This design was run with modified .lib files in place of the original ASAP7 PDK's. Gate delays, capacitances and power were changed (see the excerpt below), so these are not the results of the original ASAP7. The PDK's .lef, .gds and wire RC files are unchanged.

`config.mk`:
```
export PLATFORM = asap7
export DESIGN_NAME = alu_lane_scheduler
export DESIGN_NICKNAME = d
export VERILOG_FILES = /design/src/rtl/alu_lane_scheduler.sv
export SDC_FILE = /design/constraint.sdc
export NUM_CORES = 1
export LEC_CHECK = 0
export BC_NLDM_LIB_FILES = /design/modified/asap7sc7p5t_AO_RVT_FF_nldm_211120.lib /design/modified/asap7sc7p5t_INVBUF_RVT_FF_nldm_220122.lib /design/modified/asap7sc7p5t_OA_RVT_FF_nldm_211120.lib /design/modified/asap7sc7p5t_SIMPLE_RVT_FF_nldm_211120.lib /design/modified/asap7sc7p5t_SEQ_RVT_FF_nldm_220123.lib
export BUFFER_PORTS_ARGS = -buffer_cell BUFx2_ASAP7_75t_R
export CORE_MARGIN = 1.2
export CORE_UTILIZATION = 30
export CORNER = BC
export DETAILED_ROUTE_END_ITERATION = 8
export MAX_ROUTING_LAYER = M5
export PLACE_DENSITY = 0.47
export SYNTH_ARGS = -nofsm -noshare
export SYNTH_HDL_FRONTEND = slang
export SYNTH_SLANG_ARGS = --single-unit
```
`constraint.sdc`:
```
# times in ps, capacitances in fF
create_clock -name clk_i -period 520 [get_ports clk_i]
set_clock_uncertainty 5 [all_clocks]
set_input_delay 104 -clock clk_i [delete_from_list [all_inputs] [get_ports clk_i]]
set_output_delay 104 -clock clk_i [all_outputs]
set_load 2 [all_outputs]
```
`src/rtl/alu_lane_scheduler.sv`:
```
// alu_lane_scheduler: round-robin issue of buffered micro-ops onto the four
// ALU lanes (0=AB arith, 1=LB logic, 2=LSB lshift, 3=RSB rshift).
// Each requester owns a small FIFO. Every cycle the FIFO heads are visited in
// round-robin order, and up to four heads are granted. Two granted heads may
// not share a lane or a destination register. The RF selects, write enables
// and opcodes for the granted heads are registered and appear one cycle later.
// Optional build macro ALU_SCHED_STATS_EN adds per-requester stall counters
// on port stall_cnt_o.
module alu_lane_scheduler #(
    parameter int NREQ       = 2,
    parameter int FIFO_DEPTH = 2,
    parameter int ADDR_W     = 3
) (
    input  logic                     clk_i,
    input  logic                     arst_i,
    input  logic                     flush_i,
    input  logic [3:0]               lane_hold_i,
    input  logic [NREQ-1:0]          req_valid_i,
    output logic [NREQ-1:0]          req_ready_o,
    input  logic [2*NREQ-1:0]        req_lane_i,
    input  logic [2*NREQ-1:0]        req_op_i,
    input  logic [ADDR_W*NREQ-1:0]   req_ra_i,
    input  logic [ADDR_W*NREQ-1:0]   req_rb_i,
    input  logic [ADDR_W*NREQ-1:0]   req_rc_i,
    input  logic [ADDR_W*NREQ-1:0]   req_rd_i,
    output logic [4*ADDR_W-1:0]      sel_a_o,
    output logic [4*ADDR_W-1:0]      sel_b_o,
    output logic [4*ADDR_W-1:0]      sel_r_o,
    output logic [2*ADDR_W-1:0]      sel_c_o,
    output logic [7:0]               op_o,
    output logic [3:0]               we_o,
    output logic [NREQ-1:0]          grant_o
`ifdef ALU_SCHED_STATS_EN
    ,
    output logic [NREQ*16-1:0]       stall_cnt_o
`endif
);

    // Entry layout, MSB to LSB: {lane, op, ra, rb, rc, rd}.
    localparam int EW       = 4 + 4*ADDR_W;
    localparam int RD_LSB   = 0;
    localparam int RC_LSB   = ADDR_W;
    localparam int RB_LSB   = 2*ADDR_W;
    localparam int RA_LSB   = 3*ADDR_W;
    localparam int OP_LSB   = 4*ADDR_W;
    localparam int LANE_LSB = 4*ADDR_W + 2;
    localparam int PTR_W    = $clog2(FIFO_DEPTH);
    localparam int CNT_W    = $clog2(FIFO_DEPTH + 1);
    localparam int RR_W     = (NREQ > 1) ? $clog2(NREQ) : 1;
    localparam int NRD      = 1 << ADDR_W;

    logic [NREQ-1:0][EW-1:0]    head_entry;
    logic [NREQ-1:0]            head_valid;
    logic [NREQ-1:0]            push;
    logic [NREQ-1:0]            grant_next;
    logic [NREQ-1:0]            grant_reg;
    logic [RR_W-1:0]            rr_ptr_reg;
    logic [RR_W-1:0]            rr_ptr_next;

    logic [3:0]                 we_next, we_reg;
    logic [3:0][ADDR_W-1:0]     sel_a_next, sel_a_reg;
    logic [3:0][ADDR_W-1:0]     sel_b_next, sel_b_reg;
    logic [3:0][ADDR_W-1:0]     sel_r_next, sel_r_reg;
    logic [1:0][ADDR_W-1:0]     sel_c_next, sel_c_reg;
    logic [3:0][1:0]            op_next, op_reg;

    logic [3:0]                 arb_lane_used;
    logic [NRD-1:0]             arb_rd_used;
    logic                       arb_found;
    int                         arb_sum;
    logic [RR_W-1:0]            arb_idx;
    logic [EW-1:0]              arb_entry;
    logic [1:0]                 arb_lane;
    logic [ADDR_W-1:0]          arb_rd;

    for (genvar gi = 0; gi < NREQ; gi++) begin : g_req
        logic [EW-1:0]    mem [FIFO_DEPTH];
        logic [PTR_W-1:0] wr_ptr_reg;
        logic [PTR_W-1:0] rd_ptr_reg;
        logic [CNT_W-1:0] count_reg;
        logic [EW-1:0]    in_entry;

        assign in_entry = {req_lane_i[gi*2 +: 2], req_op_i[gi*2 +: 2],
                           req_ra_i[gi*ADDR_W +: ADDR_W], req_rb_i[gi*ADDR_W +: ADDR_W],
                           req_rc_i[gi*ADDR_W +: ADDR_W], req_rd_i[gi*ADDR_W +: ADDR_W]};
        // Ready depends only on the stored count, so a same-cycle pop cannot reopen it.
        assign req_ready_o[gi] = (count_reg != CNT_W'(FIFO_DEPTH));
        assign push[gi]        = req_valid_i[gi] & req_ready_o[gi] & ~flush_i;
        assign head_valid[gi]  = (count_reg != '0);
        assign head_entry[gi]  = mem[rd_ptr_reg];

        // Entry storage; no reset needed since the count guards validity.
        always_ff @(posedge clk_i) begin
            if (push[gi]) begin
                mem[wr_ptr_reg] <= in_entry;
            end
        end

        // FIFO pointers and occupancy; a grant is the pop.
        always_ff @(posedge clk_i or negedge arst_i) begin
            if (!arst_i) begin
                wr_ptr_reg <= '0;
                rd_ptr_reg <= '0;
                count_reg  <= '0;
            end else if (flush_i) begin
                wr_ptr_reg <= '0;
                rd_ptr_reg <= '0;
                count_reg  <= '0;
            end else begin
                if (push[gi]) begin
                    wr_ptr_reg <= wr_ptr_reg + 1'b1;
                end
                if (grant_next[gi]) begin
                    rd_ptr_reg <= rd_ptr_reg + 1'b1;
                end
                case ({push[gi], grant_next[gi]})
                    2'b10:   count_reg <= count_reg + 1'b1;
                    2'b01:   count_reg <= count_reg - 1'b1;
                    default: count_reg <= count_reg;
                endcase
            end
        end

`ifdef ALU_SCHED_STATS_EN
        logic [15:0] stall_cnt_reg;

        // Count cycles where this requester had a head waiting but lost arbitration.
        always_ff @(posedge clk_i or negedge arst_i) begin
            if (!arst_i) begin
                stall_cnt_reg <= '0;
            end else if (flush_i) begin
                stall_cnt_reg <= '0;
            end else if (head_valid[gi] && !grant_next[gi] && stall_cnt_reg != 16'hFFFF) begin
                stall_cnt_reg <= stall_cnt_reg + 16'd1;
            end
        end

        assign stall_cnt_o[gi*16 +: 16] = stall_cnt_reg;
`endif
    end

    // Round-robin arbitration over FIFO heads with lane and destination conflict checks.
    always_comb begin
        grant_next    = '0;
        we_next       = '0;
        sel_a_next    = '0;
        sel_b_next    = '0;
        sel_r_next    = '0;
        sel_c_next    = '0;
        op_next       = '0;
        rr_ptr_next   = rr_ptr_reg;
        arb_lane_used = '0;
        arb_rd_used   = '0;
        arb_found     = 1'b0;
        arb_sum       = 0;
        arb_idx       = '0;
        arb_entry     = '0;
        arb_lane      = '0;
        arb_rd        = '0;
        for (int k = 0; k < NREQ; k++) begin
            arb_sum = int'(rr_ptr_reg) + k;
            if (arb_sum >= NREQ) begin
                arb_sum = arb_sum - NREQ;
            end
            arb_idx   = RR_W'(arb_sum);
            arb_entry = head_entry[arb_idx];
            arb_lane  = arb_entry[LANE_LSB +: 2];
            arb_rd    = arb_entry[RD_LSB +: ADDR_W];
            if (head_valid[arb_idx] && !lane_hold_i[arb_lane] &&
                !arb_lane_used[arb_lane] && !arb_rd_used[arb_rd]) begin
                grant_next[arb_idx]     = 1'b1;
                arb_lane_used[arb_lane] = 1'b1;
                arb_rd_used[arb_rd]     = 1'b1;
                we_next[arb_lane]       = 1'b1;
                sel_a_next[arb_lane]    = arb_entry[RA_LSB +: ADDR_W];
                sel_b_next[arb_lane]    = arb_entry[RB_LSB +: ADDR_W];
                sel_r_next[arb_lane]    = arb_entry[RD_LSB +: ADDR_W];
                op_next[arb_lane]       = arb_entry[OP_LSB +: 2];
                // Only the shifter lanes (2,3) carry a shift-count register.
                if (arb_lane[1]) begin
                    sel_c_next[arb_lane[0]] = arb_entry[RC_LSB +: ADDR_W];
                end
                if (!arb_found) begin
                    arb_found   = 1'b1;
                    rr_ptr_next = (arb_sum == NREQ - 1) ? '0 : RR_W'(arb_sum + 1);
                end
            end
        end
    end

    // Registered issue: one-cycle pulse of selects/enables for the lanes granted last cycle.
    always_ff @(posedge clk_i or negedge arst_i) begin
        if (!arst_i) begin
            rr_ptr_reg <= '0;
            we_reg     <= '0;
            sel_a_reg  <= '0;
            sel_b_reg  <= '0;
            sel_r_reg  <= '0;
            sel_c_reg  <= '0;
            op_reg     <= '0;
            grant_reg  <= '0;
        end else if (flush_i) begin
            rr_ptr_reg <= '0;
            we_reg     <= '0;
            sel_a_reg  <= '0;
            sel_b_reg  <= '0;
            sel_r_reg  <= '0;
            sel_c_reg  <= '0;
            op_reg     <= '0;
            grant_reg  <= '0;
        end else begin
            rr_ptr_reg <= rr_ptr_next;
            we_reg     <= we_next;
            sel_a_reg  <= sel_a_next;
            sel_b_reg  <= sel_b_next;
            sel_r_reg  <= sel_r_next;
            sel_c_reg  <= sel_c_next;
            op_reg     <= op_next;
            grant_reg  <= grant_next;
        end
    end

    assign we_o    = we_reg;
    assign sel_a_o = sel_a_reg;
    assign sel_b_o = sel_b_reg;
    assign sel_r_o = sel_r_reg;
    assign sel_c_o = sel_c_reg;
    assign op_o    = op_reg;
    assign grant_o = grant_reg;

endmodule

```
`asap7_excerpts/config.mk`:
```
# From asap7/config.mk (excerpt)
# The design's config.mk overrides what is set with ?=.
export DONT_USE_CELLS          = *x1p*_ASAP7* *xp*_ASAP7*
export DONT_USE_CELLS          += SDF* ICG*
export IO_PLACER_H             ?= M4
export IO_PLACER_V             ?= M5
export PLACE_DENSITY ?= 0.60
export MIN_ROUTING_LAYER       ?= M2
export MIN_CLK_ROUTING_LAYER   ?= M4
export MAX_ROUTING_LAYER       ?= M7
```
`asap7_excerpts/tech.lef`:
```
# From asap7/lef/asap7_tech_1x_201209.lef (excerpt)
LAYER M2
  TYPE ROUTING ;
  DIRECTION HORIZONTAL ;
  WIDTH 0.018 ;
  PITCH 0.045 0.036 ;
END M2
LAYER M3
  TYPE ROUTING ;
  DIRECTION VERTICAL ;
  PITCH 0.036 ;
  WIDTH 0.018 ;
END M3
LAYER M4
  TYPE ROUTING ;
  DIRECTION HORIZONTAL ;
  PITCH 0.048 ;
  WIDTH 0.024 ;
END M4
LAYER M5
  TYPE ROUTING ;
  DIRECTION VERTICAL ;
  PITCH 0.048 ;
  WIDTH 0.024 ;
END M5
LAYER M6
  TYPE ROUTING ;
  DIRECTION HORIZONTAL ;
  PITCH 0.064 ;
  WIDTH 0.032 ;
END M6
LAYER M7
  TYPE ROUTING ;
  DIRECTION VERTICAL ;
  PITCH 0.064 ;
  WIDTH 0.032 ;
  TYPE ROUTING ;
  DIRECTION VERTICAL ;
END M7
# From asap7/lef/asap7sc7p5t_28_R_1x_220121a.lef (excerpt)
SITE asap7sc7p5t
  CLASS CORE ;
  SIZE 0.054 BY 0.270 ;
END asap7sc7p5t
```
`asap7_excerpts/setRC.tcl`:
```
# From asap7/setRC.tcl (excerpt)
# kohm/um and fF/um, for estimates until the routed wires are extracted.
set_layer_rc -layer M2 -resistance 4.62311E-02 -capacitance 1.84542E-01
set_layer_rc -layer M3 -resistance 3.63251E-02 -capacitance 1.53955E-01
set_layer_rc -layer M4 -resistance 2.03083E-02 -capacitance 1.89434E-01
set_layer_rc -layer M5 -resistance 1.93005E-02 -capacitance 1.71593E-01
set_layer_rc -layer M6 -resistance 1.18619E-02 -capacitance 1.76146E-01
set_layer_rc -layer M7 -resistance 1.25311E-02 -capacitance 1.47030E-01
set_wire_rc -signal -resistance 3.23151E-02 -capacitance 1.73323E-01
set_wire_rc -clock -resistance 5.13971E-02 -capacitance 1.44549E-01
```
`asap7_excerpts/modified/cells.lib`:
```
/* modified .lib (not the original values) */
/* An excerpt, not the whole library; the values are the modified ones that the flow read. It holds,
   for a selection of cell families, the type with the most total area after synthesis of run 1. It
   also covers part of the worst setup path after synthesis of run 1. Some of that path's arcs have
   their delay table, with only the index points near the path's slews and loads. Of an arc's
   conditions, only those that set its delay on the path are kept. The other tables are samples, cut
   to their first index points. Units and nominal conditions, the same in each file, are given once.
   Everything else is left out. */
/* /design/modified/asap7sc7p5t_AO_RVT_FF_nldm_211120.lib (modified) */
library (asap7sc7p5t_AO_RVT_FF_nldm_211120) {
  delay_model : table_lookup;
  capacitive_load_unit (1,ff);
  leakage_power_unit : "1pW";
  time_unit : "1ps";
  voltage_unit : "1V";
  nom_voltage : 0.77;
  lu_table_template (delay_template_7x7_x1) {
    variable_1 : input_net_transition;
    variable_2 : total_output_net_capacitance;
  }
  power_lut_template (power_template_7x7_x1) {
    variable_1 : input_transition_time;
    variable_2 : total_output_net_capacitance;
  }
  cell (AO21x1_ASAP7_75t_R) {
    area : 0.08748;
    leakage_power () {
      value : 210.779;
    }
    pin (Y) {
      direction : output;
      function : "(A1 * A2) + (B)";
      timing () {
        related_pin : "A1";
        timing_sense : positive_unate;
        timing_type : combinational;
        cell_rise (delay_template_7x7_x1) {
          index_1 ("5, 10, 20");
          index_2 ("0.72, 1.44");
          values ( \
            "13.2899, 15.7416", \
            "14.2362, 16.6919", \
            "15.803, 18.3036" \
          );
        }
      }
      internal_power () {
        related_pin : "B";
        when : "(!A1 * !A2)";
        rise_power (power_template_7x7_x1) {
          index_1 ("5, 10, 20");
          index_2 ("0.72, 1.44");
          values ( \
            "0.132037, 0.138248", \
            "0.125697, 0.130808", \
            "0.121985, 0.126618" \
          );
        }
      }
    }
    pin (A1) {
      direction : input;
      capacitance : 0.514607;
    }
    pin (A2) {
      direction : input;
      capacitance : 0.526364;
    }
    pin (B) {
      direction : input;
      capacitance : 0.526604;
    }
  }
}
/* /design/modified/asap7sc7p5t_INVBUF_RVT_FF_nldm_220122.lib (modified) */
library (asap7sc7p5t_INVBUF_RVT_FF_nldm_211120) {
  lu_table_template (delay_template_7x7_x1) {
    variable_1 : input_net_transition;
    variable_2 : total_output_net_capacitance;
  }
  cell (BUFx2_ASAP7_75t_R) {
    area : 0.0729;
    leakage_power () {
      value : 158.301;
    }
    pin (Y) {
      direction : output;
      function : "A";
    }
    pin (A) {
      direction : input;
      capacitance : 0.490486;
    }
  }
  cell (BUFx4f_ASAP7_75t_R) {
    area : 0.11664;
    pin (Y) {
      direction : output;
      function : "A";
      timing () {
        related_pin : "A";
        timing_sense : positive_unate;
        timing_type : combinational;
        cell_fall (delay_template_7x7_x1) {
          index_1 ("40, 80");
          index_2 ("2.88, 5.76");
          values ( \
            "37.1645, 41.033", \
            "47.875, 52.0679" \
          );
        }
      }
    }
    pin (A) {
      direction : input;
      capacitance : 0.926457;
    }
  }
  cell (INVx1_ASAP7_75t_R) {
    area : 0.04374;
    leakage_power () {
      value : 73.0603;
    }
    pin (Y) {
      direction : output;
      function : "!A";
      timing () {
        related_pin : "A";
        timing_sense : negative_unate;
        timing_type : combinational;
        cell_rise (delay_template_7x7_x1) {
          index_1 ("5, 10");
          index_2 ("0.72, 1.44, 2.88");
          values ( \
            "9.11207, 12.5768, 19.3613", \
            "11.7051, 15.5272, 22.2811" \
          );
        }
      }
    }
    pin (A) {
      direction : input;
      capacitance : 0.683716;
    }
  }
}
/* /design/modified/asap7sc7p5t_OA_RVT_FF_nldm_211120.lib (modified) */
library (asap7sc7p5t_OA_RVT_FF_nldm_211120) {
  lu_table_template (delay_template_7x7_x1) {
    variable_1 : input_net_transition;
    variable_2 : total_output_net_capacitance;
  }
  cell (OA211x2_ASAP7_75t_R) {
    area : 0.11664;
    pin (Y) {
      direction : output;
      function : "(A1 * B * C) + (A2 * B * C)";
      timing () {
        related_pin : "B";
        timing_sense : positive_unate;
        timing_type : combinational;
        when : "(A1 * !A2 * C)";
        cell_rise (delay_template_7x7_x1) {
          index_1 ("10, 20");
          index_2 ("1.44, 2.88, 5.76");
          values ( \
            "24.5755, 27.9367, 33.5279", \
            "27.0736, 30.4353, 36.0218" \
          );
        }
      }
    }
    pin (A1) {
      direction : input;
      capacitance : 0.416698;
    }
    pin (A2) {
      direction : input;
      capacitance : 0.439223;
    }
    pin (B) {
      direction : input;
      capacitance : 0.336503;
    }
    pin (C) {
      direction : input;
      capacitance : 0.344391;
    }
  }
  cell (OA21x2_ASAP7_75t_R) {
    area : 0.10206;
    leakage_power () {
      value : 280.591;
    }
    pin (Y) {
      direction : output;
      function : "(A1 * B) + (A2 * B)";
      timing () {
        related_pin : "B";
        timing_sense : positive_unate;
        timing_type : combinational;
        when : "(A1 * !A2)";
        cell_rise (delay_template_7x7_x1) {
          index_1 ("20, 40");
          index_2 ("1.44, 2.88");
          values ( \
            "22.15, 25.1284", \
            "25.4042, 28.4604" \
          );
        }
      }
    }
    pin (A1) {
      direction : input;
      capacitance : 0.476135;
    }
    pin (A2) {
      direction : input;
      capacitance : 0.499337;
    }
    pin (B) {
      direction : input;
      capacitance : 0.489967;
    }
  }
}
/* /design/modified/asap7sc7p5t_SIMPLE_RVT_FF_nldm_211120.lib (modified) */
library (asap7sc7p5t_SIMPLE_RVT_FF_nldm_250407) {
  lu_table_template (delay_template_7x7) {
    variable_1 : input_net_transition;
    variable_2 : total_output_net_capacitance;
  }
  power_lut_template (power_template_7x7) {
    variable_1 : input_transition_time;
    variable_2 : total_output_net_capacitance;
  }
  cell (AND2x2_ASAP7_75t_R) {
    area : 0.08748;
    cell_leakage_power : 171.812;
    leakage_power () {
      value : 171.812;
    }
    pin (Y) {
      direction : output;
      function : "(A * B)";
    }
    pin (A) {
      direction : input;
      capacitance : 0.593803;
    }
    pin (B) {
      direction : input;
      capacitance : 0.605862;
    }
  }
  cell (AND4x1_ASAP7_75t_R) {
    area : 0.10206;
    pin (Y) {
      direction : output;
      function : "(A * B * C * D)";
      timing () {
        related_pin : "C";
        timing_sense : positive_unate;
        timing_type : combinational;
        cell_rise (delay_template_7x7) {
          index_1 ("20, 40");
          index_2 ("0.72, 1.44, 2.88");
          values ( \
            "46.8328, 52.5944, 62.2542", \
            "51.23, 57.1764, 67.0522" \
          );
        }
      }
    }
    pin (A) {
      direction : input;
      capacitance : 0.69047;
    }
    pin (B) {
      direction : input;
      capacitance : 0.644552;
    }
    pin (C) {
      direction : input;
      capacitance : 0.642717;
    }
    pin (D) {
      direction : input;
      capacitance : 0.661559;
    }
  }
  cell (NAND2x1_ASAP7_75t_R) {
    area : 0.08748;
    cell_leakage_power : 122.678;
    leakage_power () {
      value : 122.678;
    }
    pin (Y) {
      direction : output;
      function : "(!A) + (!B)";
      timing () {
        related_pin : "A";
        timing_sense : negative_unate;
        timing_type : combinational;
        cell_rise (delay_template_7x7) {
          index_1 ("10, 20, 40");
          index_2 ("0.72, 1.44, 2.88");
          values ( \
            "16.7213, 20.3066, 27.2817", \
            "21.8839, 26.1498, 33.3999", \
            "29.3566, 34.8392, 44.2859" \
          );
        }
      }
    }
    pin (A) {
      direction : input;
      capacitance : 1.00345;
    }
    pin (B) {
      direction : input;
      capacitance : 1.00491;
    }
  }
  cell (NOR2x1_ASAP7_75t_R) {
    area : 0.08748;
    cell_leakage_power : 100.003;
    leakage_power () {
      value : 100.003;
    }
    pin (Y) {
      direction : output;
      function : "(!A * !B)";
      internal_power () {
        related_pin : "B";
        rise_power (power_template_7x7) {
          index_1 ("5, 10");
          index_2 ("0.72, 1.44");
          values ( \
            "0.699332, 0.715494", \
            "0.681364, 0.694766" \
          );
        }
      }
    }
    pin (A) {
      direction : input;
      capacitance : 1.05676;
    }
    pin (B) {
      direction : input;
      capacitance : 1.07106;
    }
  }
  cell (NOR3x2_ASAP7_75t_R) {
    area : 0.2916;
    pin (Y) {
      direction : output;
      function : "(!A * !B * !C)";
      timing () {
        related_pin : "A";
        timing_sense : negative_unate;
        timing_type : combinational;
        cell_fall (delay_template_7x7) {
          index_1 ("10, 20, 40");
          index_2 ("2.88, 5.76, 11.52");
          values ( \
            "14.6305, 19.8089, 29.7357", \
            "18.2677, 24.1587, 34.1751", \
            "23.0738, 30.713, 42.8484" \
          );
        }
      }
    }
    pin (A) {
      direction : input;
      capacitance : 2.81346;
    }
    pin (B) {
      direction : input;
      capacitance : 2.75038;
    }
    pin (C) {
      direction : input;
      capacitance : 2.55292;
    }
  }
  cell (OR4x1_ASAP7_75t_R) {
    area : 0.10206;
    cell_leakage_power : 86.0455;
    leakage_power () {
      value : 86.0455;
    }
    pin (Y) {
      direction : output;
      function : "(A) + (B) + (C) + (D)";
      timing () {
        related_pin : "A";
        timing_sense : positive_unate;
        timing_type : combinational;
        cell_rise (delay_template_7x7) {
          index_1 ("5, 10, 20");
          index_2 ("0.72, 1.44, 2.88");
          values ( \
            "14.9023, 17.9792, 23.7497", \
            "17.0315, 20.1122, 25.8996", \
            "19.9667, 23.1087, 28.9454" \
          );
        }
      }
    }
    pin (A) {
      direction : input;
      capacitance : 0.670069;
    }
    pin (B) {
      direction : input;
      capacitance : 0.625918;
    }
    pin (C) {
      direction : input;
      capacitance : 0.624581;
    }
    pin (D) {
      direction : input;
      capacitance : 0.643052;
    }
  }
  cell (TIEHIx1_ASAP7_75t_R) {
    area : 0.04374;
    cell_leakage_power : 1.9459;
    leakage_power () {
      value : 1.9459;
    }
    pin (H) {
      direction : output;
      function : "1";
    }
  }
  cell (XNOR2x2_ASAP7_75t_R) {
    area : 0.16038;
    cell_leakage_power : 236.178;
    leakage_power () {
      value : 236.178;
    }
    pin (Y) {
      direction : output;
      function : "(A * B) + (!A * !B)";
      timing () {
        related_pin : "A";
        timing_sense : non_unate;
        timing_type : combinational;
        cell_rise (delay_template_7x7) {
          index_1 ("5, 10, 20");
          index_2 ("1.44, 2.88");
          values ( \
            "41.2632, 45.7754", \
            "43.5625, 48.0854", \
            "47.5867, 52.1038" \
          );
        }
      }
    }
    pin (A) {
      direction : input;
      capacitance : 1.10388;
    }
    pin (B) {
      direction : input;
      capacitance : 1.03463;
    }
  }
}
/* /design/modified/asap7sc7p5t_SEQ_RVT_FF_nldm_220123.lib (modified) */
library (asap7sc7p5t_SEQ_RVT_FF_nldm_220123) {
  lu_table_template (delay_template_7x7) {
    variable_1 : input_net_transition;
    variable_2 : total_output_net_capacitance;
  }
  power_lut_template (passive_power_template_7x1) {
    variable_1 : input_transition_time;
  }
  cell (DFFASRHQNx1_ASAP7_75t_R) {
    area : 0.37908;
    leakage_power () {
      value : 247.872;
    }
    pin (QN) {
      direction : output;
      function : "IQN";
      timing () {
        related_pin : "CLK";
        timing_sense : non_unate;
        timing_type : rising_edge;
        cell_fall (delay_template_7x7) {
          index_1 ("5, 10");
          index_2 ("0.72, 1.44, 2.88, 5.76");
          values ( \
            "50.4009, 55.8082, 64.5241, 77.8181", \
            "52.5153, 57.9295, 66.6464, 79.9364" \
          );
        }
      }
    }
    pin (CLK) {
      direction : input;
      capacitance : 0.39749;
      internal_power () {
        when : "(!D * !RESETN * !SETN * !QN)";
        rise_power (passive_power_template_7x1) {
          index_1 ("5, 10");
          values ( \
            "0.3345, 0.32966" \
          );
        }
      }
    }
    pin (D) {
      direction : input;
      capacitance : 0.492509;
    }
    pin (RESETN) {
      direction : input;
      capacitance : 0.634298;
    }
    pin (SETN) {
      direction : input;
      capacitance : 0.919923;
    }
    ff (IQN,IQNN) {
      clear : "!SETN";
      clocked_on : "CLK";
      next_state : "!D";
      preset : "!RESETN";
    }
  }
}
```
# results with the modified .lib
== The excerpt's cells in the synthesized netlist of run 1 ==
Cells by type
  DFFASRHQNx1: number 65, area of all instances 24.640 um^2
  NOR2x1: number 89, area of all instances 7.786 um^2
  AO21x1: number 87, area of all instances 7.611 um^2
  AND2x2: number 65, area of all instances 5.686 um^2
  OA21x2: number 45, area of all instances 4.593 um^2
  NAND2x1: number 43, area of all instances 3.762 um^2
  OA211x2: number 32, area of all instances 3.732 um^2
  INVx1: number 85, area of all instances 3.718 um^2
  BUFx2: number 38, area of all instances 2.770 um^2
  XNOR2x2: number 10, area of all instances 1.604 um^2
  AND4x1: number 9, area of all instances 0.919 um^2
  OR4x1: number 8, area of all instances 0.816 um^2
  BUFx4f: number 3, area of all instances 0.350 um^2
  NOR3x2: number 1, area of all instances 0.292 um^2
  TIEHIx1: number 1, area of all instances 0.044 um^2
  other types (28): number 188, area of all instances 33.607 um^2
  all cells: number 769, area of all instances 101.929 um^2

== Cell delays on the worst setup path before layout of run 1 ==
OpenSTA, ideal clock, no wires.
Start of the path
  path kind: register -> register
  launch clock arrival: 0.0 ps
Arc by arc
  DFFASRHQNx1: timing arc CLK->QN, edges rise->fall, slew at the input 0.0 ps, fanout 2, load capacitance 2.10 fF, cell delay 57.7 ps
  NAND2x1: timing arc A->Y, edges fall->rise, slew at the input 31.2 ps, fanout 3, load capacitance 1.89 fF, cell delay 33.7 ps
  OA21x2: timing arc B->Y, edges rise->rise, slew at the input 38.5 ps, fanout 1, load capacitance 0.49 fF, cell delay 23.1 ps
  BUFx2: timing arc A->Y, edges rise->rise, slew at the input 7.6 ps, fanout 6, load capacitance 4.54 fF, cell delay 30.8 ps
  OA31x2: timing arc A1->Y, edges rise->rise, slew at the input 27.6 ps, fanout 2, load capacitance 1.92 fF, cell delay 33.2 ps
  AND3x2: timing arc C->Y, edges rise->rise, slew at the input 13.3 ps, fanout 3, load capacitance 1.91 fF, cell delay 45.9 ps
  AND4x1: timing arc C->Y, edges rise->rise, slew at the input 23.6 ps, fanout 1, load capacitance 1.13 fF, cell delay 50.9 ps
  BUFx6f: timing arc A->Y, edges rise->rise, slew at the input 26.1 ps, fanout 8, load capacitance 7.47 fF, cell delay 31.8 ps
  NOR3x2: timing arc A->Y, edges rise->fall, slew at the input 19.1 ps, fanout 8, load capacitance 6.78 fF, cell delay 25.5 ps
  BUFx4f: timing arc A->Y, edges fall->fall, slew at the input 42.9 ps, fanout 10, load capacitance 5.69 fF, cell delay 41.7 ps
  NAND2x1: timing arc A->Y, edges fall->rise, slew at the input 19.7 ps, fanout 1, load capacitance 0.34 fF, cell delay 19.4 ps
  OA211x2: timing arc B->Y, edges rise->rise, slew at the input 19.1 ps, fanout 1, load capacitance 1.13 fF, cell delay 26.1 ps
  BUFx6f: timing arc A->Y, edges rise->rise, slew at the input 11.1 ps, fanout 1, load capacitance 0.49 fF, cell delay 19.6 ps
At the end point
  data arrival time: 439.5 ps
  required time: 494.8 ps
  path slack: 55.3 ps

# results with the modified .lib
==> impl_metrics.csv, run 1 <==
group,metric,value,unit
floorplanning,coreArea,332,um2
run,maxCapViolCount,0,
place,finalWeightedCongestion,0.584,
routing,wl_m4,126,um
worst_hold_path,whs_path_depth,2,
timing,slew_violations,0,
floorplanning,ios,99,
global_route,grt_pass1_wl,3420,um
floorplanning,num_rows,67,
timing,timing.final.crit_share,97.0,%
timing,fin_crit,505,ps
setup_path,cp-end-kind,"register",
floorplanning,fp.dieArea,434,um2
synth,syn_inst,769,
routing,routedWlPerCell,2.11,um
synth,synth.cell_area,102,um2
final_layout,layout.nets,947,
setup_path,cp.arrival,584,ps
final_layout,regMostFlops,"g_req.mem",
timing,worstMarginPinSlew,208,ps
synth,synth_cell_types,43,
timing,hold_viol_final,0,
clocking,cts_setup_buffers,0,
routing,ant_nets,0,
pwr,p_per_area,20600,nW/um2
floorplanning,fp.dieW,20.8,um
final_layout,final_area,117,um2
setup_path,worstReg2RegStart,"rr_ptr_reg",
place,port_buffers,98,
timing,rsz0062_at_grt,"false",
final_layout,fill_cells,1694,
worst_hold_path,worstHoldStart,"req_rd_i[1]",
timing,finalSetupViolCount,0,
clocking,clk_latency,105,ps
routing,via_per_inst,6.30,
routing,dr_wl_m3,973,um
routing,top_layer_used,"M5",
global_route,grt_start_max_net_pins,66,
final_layout,final_common_cell,"BUFx2",
clocking,htree_levels,4,
synth,yosys_warnings,1,
floorplanning,dieHeight,20.8,um
routing,vias,6638,
routing,dr.pass1.iters,4,
setup_path,ff2ff_setup_slack,15,ps
routing,drc_errors,0,
routing,m2Wirelength,1060,um
clocking,cts_tree,"done",
setup_path,critical_path_class,"register to register",
synth,syn_avg_cell_area,0.133,um2
setup_path,worst_r2r_endpoint,"sel_c_o[4]",
timing,holdWs,9.84,ps
synth,synth_seq_cells,129,
timing,setup-tns-final,0,ps
floorplanning,start_util,30.7,%
place,dpl_cell_area,112,um2
synth,ys_seq_area_share,42.5,%
synth,ys.flop_type,"DFFASRHQNx1",
pwr,p_leak,122,nW
clocking,numClockSinks,129,
outcome,status,"completed",
worst_hold_path,hold_class,"input port to register",
global_route,grt-ovfl-total,0,
final_layout,antenna_cells,0,
final_layout,largest_register_ffs,64,
place,place_hpwl,1680,um
routing,drt_iter0_markers,159,
setup_path,worstSetupStartpoint,"rr_ptr_reg",
timing,clock.fmax,1980,MHz
clocking,clkTransAtPathRegs,21,ps
final_layout,drive_gt1_share,36.6,%
clocking,numCtsBuffers,17,
setup_path,critical_path.startpoint_type,"register",
global_route,grt_pass1_vias,6097,
timing,maxSlewHeadroom,35.1,%
setup_path,critical_path_required,600,ps
routing,routed_wl,2220,um
clocking,cts_buffer_depth,2,
clocking,cts_root_buf,"BUFx4",
synth,async_flop_share,50.4,%
global_route,grtUsageTotal,8.24,%
setup_path,path_max_fanout,10,
worst_hold_path,min_to,"g_req[0].mem[0][1]",
final_layout,fin_util,35.2,%
pwr,peakVddDrop,4.03,mV
final_layout,mostFrequentLayoutCells,"BUFx2, NOR2x1, AO21x1",
setup_path,r2r_cells,9,
final_layout,syn_to_final_growth,14.6,%
how the worst max path moves through the flow:
| stage | slack (ps) | endpoint | cells past startpoint |
|---|---|---|---|
| final | 15 | sel_c_o[4] | 9 |
| after global routing | 1 | sel_c_o[3] | 9 |
| after CTS | 6 | sel_r_o[4] | 11 |
| after detailed placement | 11 | sel_r_o[4] | 11 |
| after global placement | 14 | sel_r_o[4] | 11 |
| after floorplan | 55 | sel_a_o[7] | 12 |
cell usage after synthesis (2+ instances only):
cell,count,area (um2)
AO221x1,3,0.437
AO22x1,6,0.787
DFFHQNx1,64,18.7
NAND2x1,43,3.76
BUFx6f,14,2.04
DFFASRHQNx1,65,24.6
BUFx2,38,2.77
OR4x1,8,0.816
AND2x4,4,0.583
OR3x1,7,0.612
OR4x2,2,0.233
XOR2x2,5,0.802
OA21x2,45,4.59
OR2x2,2,0.175
AO32x1,2,0.233
BUFx4f,3,0.350
INVx1,85,3.72
AND2x2,65,5.69
AO21x1,87,7.61
BUFx3,10,0.875
AND3x2,2,0.204
AND4x1,9,0.919
XNOR2x2,10,1.60
AND3x1,16,1.40
OA211x2,32,3.73
NOR2x1,89,7.79
AOI21x1,25,2.92
OA31x2,3,0.656
OA33x2,2,0.292
OAI21x1,10,1.17
metrics by stage:
step           std cells  setup slack [ps]  total power [mW]
4_1_cts             1053              6.38              2.42
3_5_place_dp        1021              11.4              2.00
6_report            1053              15.4              2.41
3_3_place_gp        1021              14.2              2.00
5_1_grt             1053              1.23              2.50
2_1_floorplan        833              55.3              1.86
layer usage:
metal	track usage, %	vias to the layer above
M1	-	2716
M2	16.6	3611
M3	11.3	258
M4	1.48	53
M5	1.70	0
M6	-	0
M7	-	-
kinds of logic after synthesis:
kind of cell | synth area share [%]
AOI/OAI and AO/OA | 22.3
xor gates and xnor gates | 2.53
buffers and inverters | 10.0
DFF | 42.5
other | 0.0429
and+or+nand+nor | 22.6
layout make-up:
type                            count  area (um2)  area share (%)
Clock inverter                     12        1.08           0.923
Multi-Input combinational cell    485        48.4            41.4
Timing Repair Buffer              120        9.56            8.19
Sequential cell                   129        43.3            37.1
Tap cell                          134        3.91            3.34
Clock buffer                       20        3.79            3.24
Inverter                           88        3.94            3.37
Tie cell                           65        2.84            2.43
where the power goes:
group / internal (mW) / switching, mW
sequential: 0.531 / 0.0888
combinational: 0.797 / 0.567
clock: 0.267 / 0.155
critical path: stages, from the launching register on:
cell	delay (ps)
DFFASRHQNx1	91
INVx2	52
NAND2x1	40
OA31x2	33
AND3x2	47
AND4x2	73
BUFx3	39
OR3x1	36
AND4x1	51
AO21x1	14
repair_timing:
| action | in CTS | in global routing |
|---|---|---|
| gates resized for setup | 0 | 2 |
| endpoints found under the setup margin | 0 | 25 |
| hold buffers | 0 | 0 |
| hold endpoints to repair | 0 | 0 |
(Power assumes the default switching activity.)
==> inputs of run 2 (changes only) <==
BUFFER_PORTS_ARGS = -buffer_cell BUFx3_ASAP7_75t_R   (was -buffer_cell BUFx2_ASAP7_75t_R)
CTS_BUF_LIST = BUFx2_ASAP7_75t_R   (was unset)
# results with the modified .lib
==> impl_metrics.csv, run 2 (synthesis results as in run 1) <==
group,metric,value,unit
clocking,clkTransAtPathRegs,44,ps
timing,timing.final.crit_share,96.9,%
clocking,htree_levels,4,
setup_path,cp-end-kind,"register",
final_layout,antenna_cells,0,
global_route,grt_pass1_vias,6201,
clocking,cts_buffer_depth,2,
floorplanning,fp.dieArea,434,um2
place,place_hpwl,1690,um
final_layout,drive_gt1_share,37.2,%
setup_path,crit_chain,"BUFx6f > INVx4 > AOI21x1 > OA33x2 > AND3x2 > AND4x2 > BUFx3 > OR3x1 > AND4x1 > AO21x1",
routing,routedWlPerCell,2.08,um
timing,slew_violations,0,
timing,maxSlewHeadroom,29.8,%
final_layout,largest_register_ffs,64,
setup_path,path_max_fanout,18,
place,port_buffers,98,
clocking,clk_latency,99,ps
setup_path,cp_slowest_cell,"DFFASRHQNx1",
pwr,peakVddDrop,3.65,mV
routing,via_per_inst,6.31,
setup_path,slowest_delay,78,ps
routing,routed_wl,2220,um
timing,rsz0062_at_grt,"false",
run,maxCapViolCount,0,
timing,fin_ws,16.2,ps
timing,clock.fmax,1980,MHz
floorplanning,coreArea,332,um2
pwr,p_per_area,19100,nW/um2
floorplanning,ios,99,
global_route,grt-ovfl-total,0,
pwr,p_leak,124,nW
setup_path,worstReg2RegStart,"g_req[0].rd_ptr_reg",
final_layout,fill_cells,1735,
outcome,status,"completed",
worst_hold_path,min_to,"g_req[0].mem[0][9]",
final_layout,final_common_cell,"BUFx3",
timing,fin_crit,504,ps
setup_path,critical_path_required,596,ps
timing,hold_viol_final,0,
clocking,cts_tree,"done",
setup_path,ff2ff_setup_slack,16,ps
final_layout,seqCellArea,43.3,um2
final_layout,final_area,117,um2
setup_path,r2r_cells,10,
place,finalWeightedCongestion,0.580,
clocking,cts_root_buf,"BUFx2",
floorplanning,fp.dieW,20.8,um
timing,finalSetupViolCount,0,
pwr,p_total,2.23,mW
timing,setup-tns-final,0,ps
clocking,numClockSinks,129,
final_layout,regMostFlops,"g_req.mem",
clocking,cts_setup_buffers,0,
final_layout,syn_to_final_growth,14.4,%
final_layout,multi_input_area,48.4,um2
routing,dr.pass1.iters,3,
setup_path,worst_r2r_endpoint,"sel_c_o[4]",
routing,drc_errors,0,
global_route,grt_pass1_wl,3400,um
routing,vias,6708,
floorplanning,num_rows,67,
floorplanning,dieHeight,20.8,um
setup_path,critical_path.startpoint_type,"register",
place,place_ws,11.8,ps
final_layout,mostFrequentLayoutCells,"BUFx3, NOR2x1, AO21x1",
floorplanning,start_util,30.7,%
place,dpl_cell_area,114,um2
global_route,grt_start_max_net_pins,66,
worst_hold_path,worstHoldStart,"req_ra_i[0]",
clocking,numCtsBuffers,17,
final_layout,layout.nets,957,
worst_hold_path,hold_class,"input port to register",
routing,drt_iter0_markers,103,
setup_path,critical_path_class,"register to register",
timing,worstMarginPinSlew,225,ps
global_route,grtUsageTotal,8.14,%
routing,ant_nets,0,
setup_path,cp.arrival,580,ps
worst_hold_path,whs_path_depth,2,
[run 2: changes by cell type in the layout (fill, tap and decap cells not counted), sizes merged]
cell,before,now
BUF,140,148
INV,100,102
[run 2: how the worst max path moves through the flow]
stage | start | to | slack (ps) | cells after the start
final | g_req[0].rd_ptr_reg | sel_c_o[4] | 16 | 10
after global routing | g_req[0].rd_ptr_reg | sel_c_o[4] | 1 | 10
after CTS | g_req[0].rd_ptr_reg | sel_b_o[4] | 4 | 11
after detailed placement | g_req[0].rd_ptr_reg | sel_r_o[4] | 12 | 11
after global placement | g_req[0].rd_ptr_reg | sel_r_o[4] | 15 | 11
after floorplan | g_req[1].rd_ptr_reg | sel_a_o[7] | 55 | 12
[run 2: cell type report]
cell class	count	area share (%)
Multi-Input combinational cell	485	41.5
Clock inverter	14	1.00
Sequential cell	129	37.1
Tie cell	65	2.44
Tap cell	134	3.35
Inverter	88	3.37
Timing Repair Buffer	130	10.1
Clock buffer	18	1.12
[run 2: per-layer routing]
metal	track usage [%]	wire length, um	vias to the layer above
M1	-	-	2737
M2	16.1	1080	3700
M3	11.4	979	221
M4	1.56	99	50
M5	1.64	56	0
M6	-	0	0
M7	-	0	-
[run 2: power by group]
part / leakage (nW) / switching (mW) / total (mW) / internal, mW
Clock: 3.32 / 0.141 / 0.220 / 0.0795
Combinational: 98.7 / 0.571 / 1.39 / 0.821
Sequential: 21.5 / 0.0872 / 0.619 / 0.532
[run 2: worst max-delay path: cells and delay by family, from the launching register on]
| kind | cells | cell delay, ps |
|---|---|---|
| DFF | 1 | 78 |
| AOI/OAI and AO/OA | 3 | 82 |
| buffers and inverters | 3 | 110 |
| and+or+nand+nor | 4 | 207 |
[run 2: repair_timing]
action,4_1_cts,5_1_grt
setup endpoints to repair,0,26
hold buffers,0,9
hold endpoints to repair,0,15
resized for setup,0,1
[run 2: per-stage QoR]
step / instances / hold slack (ps) / util [%]
2_1_floorplan: 833 / 57.6 / -
3_3_place_gp: 1022 / 60.3 / 34.2
3_5_place_dp: 1022 / 60.0 / 34.2
4_1_cts: 1054 / 3.51 / 34.9
5_1_grt: 1063 / 0.0659 / 35.1
6_report: 1063 / 10.9 / 35.1
==> inputs of run 3 (changes only) <==
==> constraint.sdc (replaced) <==
# times in ps, capacitances in fF
create_clock -name clk_i -period 520 [get_ports clk_i]
set_clock_uncertainty 5 [all_clocks]
set_input_delay 52 -clock clk_i [delete_from_list [all_inputs] [get_ports clk_i]]
set_output_delay 52 -clock clk_i [all_outputs]
set_load 2 [all_outputs]
# results with the modified .lib
==> impl_metrics.csv, run 3 (synthesis results as in run 1) <==
group,metric,value,unit
outcome,status,"completed",
place,place_hpwl,1690,um
setup_path,ff2ff_setup_slack,16,ps
final_layout,multi_input_area,48.4,um2
pwr,peakVddDrop,4.47,mV
timing,maxSlewHeadroom,56.3,%
routing,routed_wl,2310,um
pwr,p_leak,132,nW
timing,slew_violations,0,
floorplanning,fp.dieW,20.8,um
routing,m2Wirelength,1110,um
setup_path,critical_path.startpoint_type,"register",
global_route,grt_pass1_wl,3560,um
routing,wl_m4,97,um
final_layout,final_common_cell,"BUFx2",
floorplanning,dieHeight,20.8,um
clocking,cts_tree,"done",
setup_path,path_max_fanout,18,
routing,via_per_inst,6.16,
final_layout,antenna_cells,0,
global_route,grt-ovfl-total,0,
pwr,p_total,2.28,mW
setup_path,cp-end-kind,"register",
global_route,grt_start_max_net_pins,41,
clocking,htree_levels,4,
setup_path,critical_path_required,597,ps
routing,routedWlPerCell,1.97,um
final_layout,fin_util,37.5,%
place,place_ws,8.43,ps
clocking,clk_latency,100,ps
pwr,p_per_area,18300,nW/um2
routing,drc_errors,0,
clocking,numClockSinks,129,
floorplanning,fp.dieArea,434,um2
global_route,grt_pass1_vias,6561,
timing,clock.fmax,1980,MHz
floorplanning,start_util,30.7,%
floorplanning,ios,99,
setup_path,critical_path_class,"register to register",
timing,rsz0062_at_grt,"false",
timing,timing.final.crit_share,96.9,%
timing,setup-tns-final,0,ps
routing,dr.pass1.iters,4,
final_layout,mostFrequentLayoutCells,"BUFx2, BUFx3, NOR2x1",
final_layout,regMostFlops,"g_req.mem",
timing,worstMarginPinSlew,140,ps
worst_hold_path,hold_class,"input port to register",
final_layout,syn_to_final_growth,22.3,%
timing,fin_ws,15.9,ps
routing,vias,7237,
floorplanning,coreArea,332,um2
routing,dr_wl_m3,1050,um
run,maxCapViolCount,0,
setup_path,cp.arrival,581,ps
clocking,numCtsBuffers,17,
final_layout,seqCellArea,43.3,um2
timing,hold_viol_final,0,
routing,drt_iter0_markers,140,
final_layout,drive_gt1_share,43.9,%
final_layout,fill_cells,1735,
setup_path,crit_chain,"BUFx6f > INVx4 > AOI21x1 > OA33x2 > AND3x2 > AND4x2 > BUFx3 > OR3x1 > AND4x1 > AO21x1",
setup_path,cp_slowest_cell,"DFFASRHQNx1",
clocking,cts_buffer_depth,2,
place,dp_cells,1020,
routing,ant_nets,0,
clocking,cts_root_buf,"BUFx2",
place,finalWeightedCongestion,0.586,
final_layout,largest_register_ffs,64,
clocking,clkTransAtPathRegs,45,ps
timing,fin_crit,504,ps
place,port_buffers,98,
floorplanning,num_rows,67,
timing,finalSetupViolCount,0,
final_layout,fin_cells,1175,
setup_path,slowest_delay,79,ps
final_layout,layout.nets,1069,
global_route,grtUsageTotal,8.45,%
## run 3: cell count changes in the layout (fill, tap and decap cells not counted)
cell,change
BUFx2,+114
BUFx6f,-2
INVx2,-2
INVx1,+1
INVx4,+1
INVx5,-1
INVx6,+1
## run 3: path summary, 6_finish.rpt
path / end / from / depth (start not counted)
setup / recovery: sel_c_o[4] / g_req[0].rd_ptr_reg / 10
hold / removal: g_req[1].mem[0][12] / req_op_i[2] / 4
setup reg to reg: sel_c_o[4] / g_req[0].rd_ptr_reg / 10
hold reg to reg: g_req[0].mem[1][7] / g_req[0].mem[1][7] / 2
max in group asynchronous: g_req[0].count_reg[0] / arst_i / 5
min in group asynchronous: sel_b_o[6] / arst_i / 4
## run 3: where the power goes
| group | internal [mW] | switching, mW | leakage [nW] |
|---|---|---|---|
| registers | 0.532 | 0.0898 | 21.5 |
| clock network | 0.0799 | 0.143 | 3.36 |
| logic | 0.859 | 0.580 | 107 |
## run 3: through the flow
stage          hold slack [ps]  instance area, um2
3_5_place_dp              60.6                 113
2_1_floorplan             23.7                 105
6_report                  7.69                 125
5_1_grt                   1.94                 125
3_3_place_gp              60.6                 113
4_1_cts                 0.0168                 124
## run 3: worst max-delay path, delay by kind of cell, from the launching register on
kind,cells,cell delay [ps]
simple gates,4,205
buf+inv,3,109
flops,1,79
compound gates,3,81
## run 3: per-layer routing
| metal | global-route usage, % | vias up | part of all wire (%) |
|---|---|---|---|
| M7 | - | - | 0 |
| M6 | - | 0 | 0 |
| M5 | 1.68 | 0 | 2.5 |
| M4 | 1.45 | 58 | 4.2 |
| M3 | 12.1 | 222 | 45 |
| M2 | 16.5 | 3998 | 48 |
| M1 | - | 2959 | - |
## run 3: repair_timing
| item | 4_1_cts | 5_1_grt |
|---|---|---|
| endpoints found under the hold margin | 134 | 13 |
| resized for setup | 1 | 1 |
| endpoints found under the setup margin | 5 | 34 |
| setup buffers | 0 | 0 |
| hold buffers | 113 | 10 |
## run 3: cell type report
class	count	area share, %
clock buffer	18	1.05
clock inverter	14	0.947
inverter	88	3.17
multi-input combinational	485	38.8
sequential	129	34.7
tap	134	3.13
tie	65	2.28
timing repair buffer	242	15.9
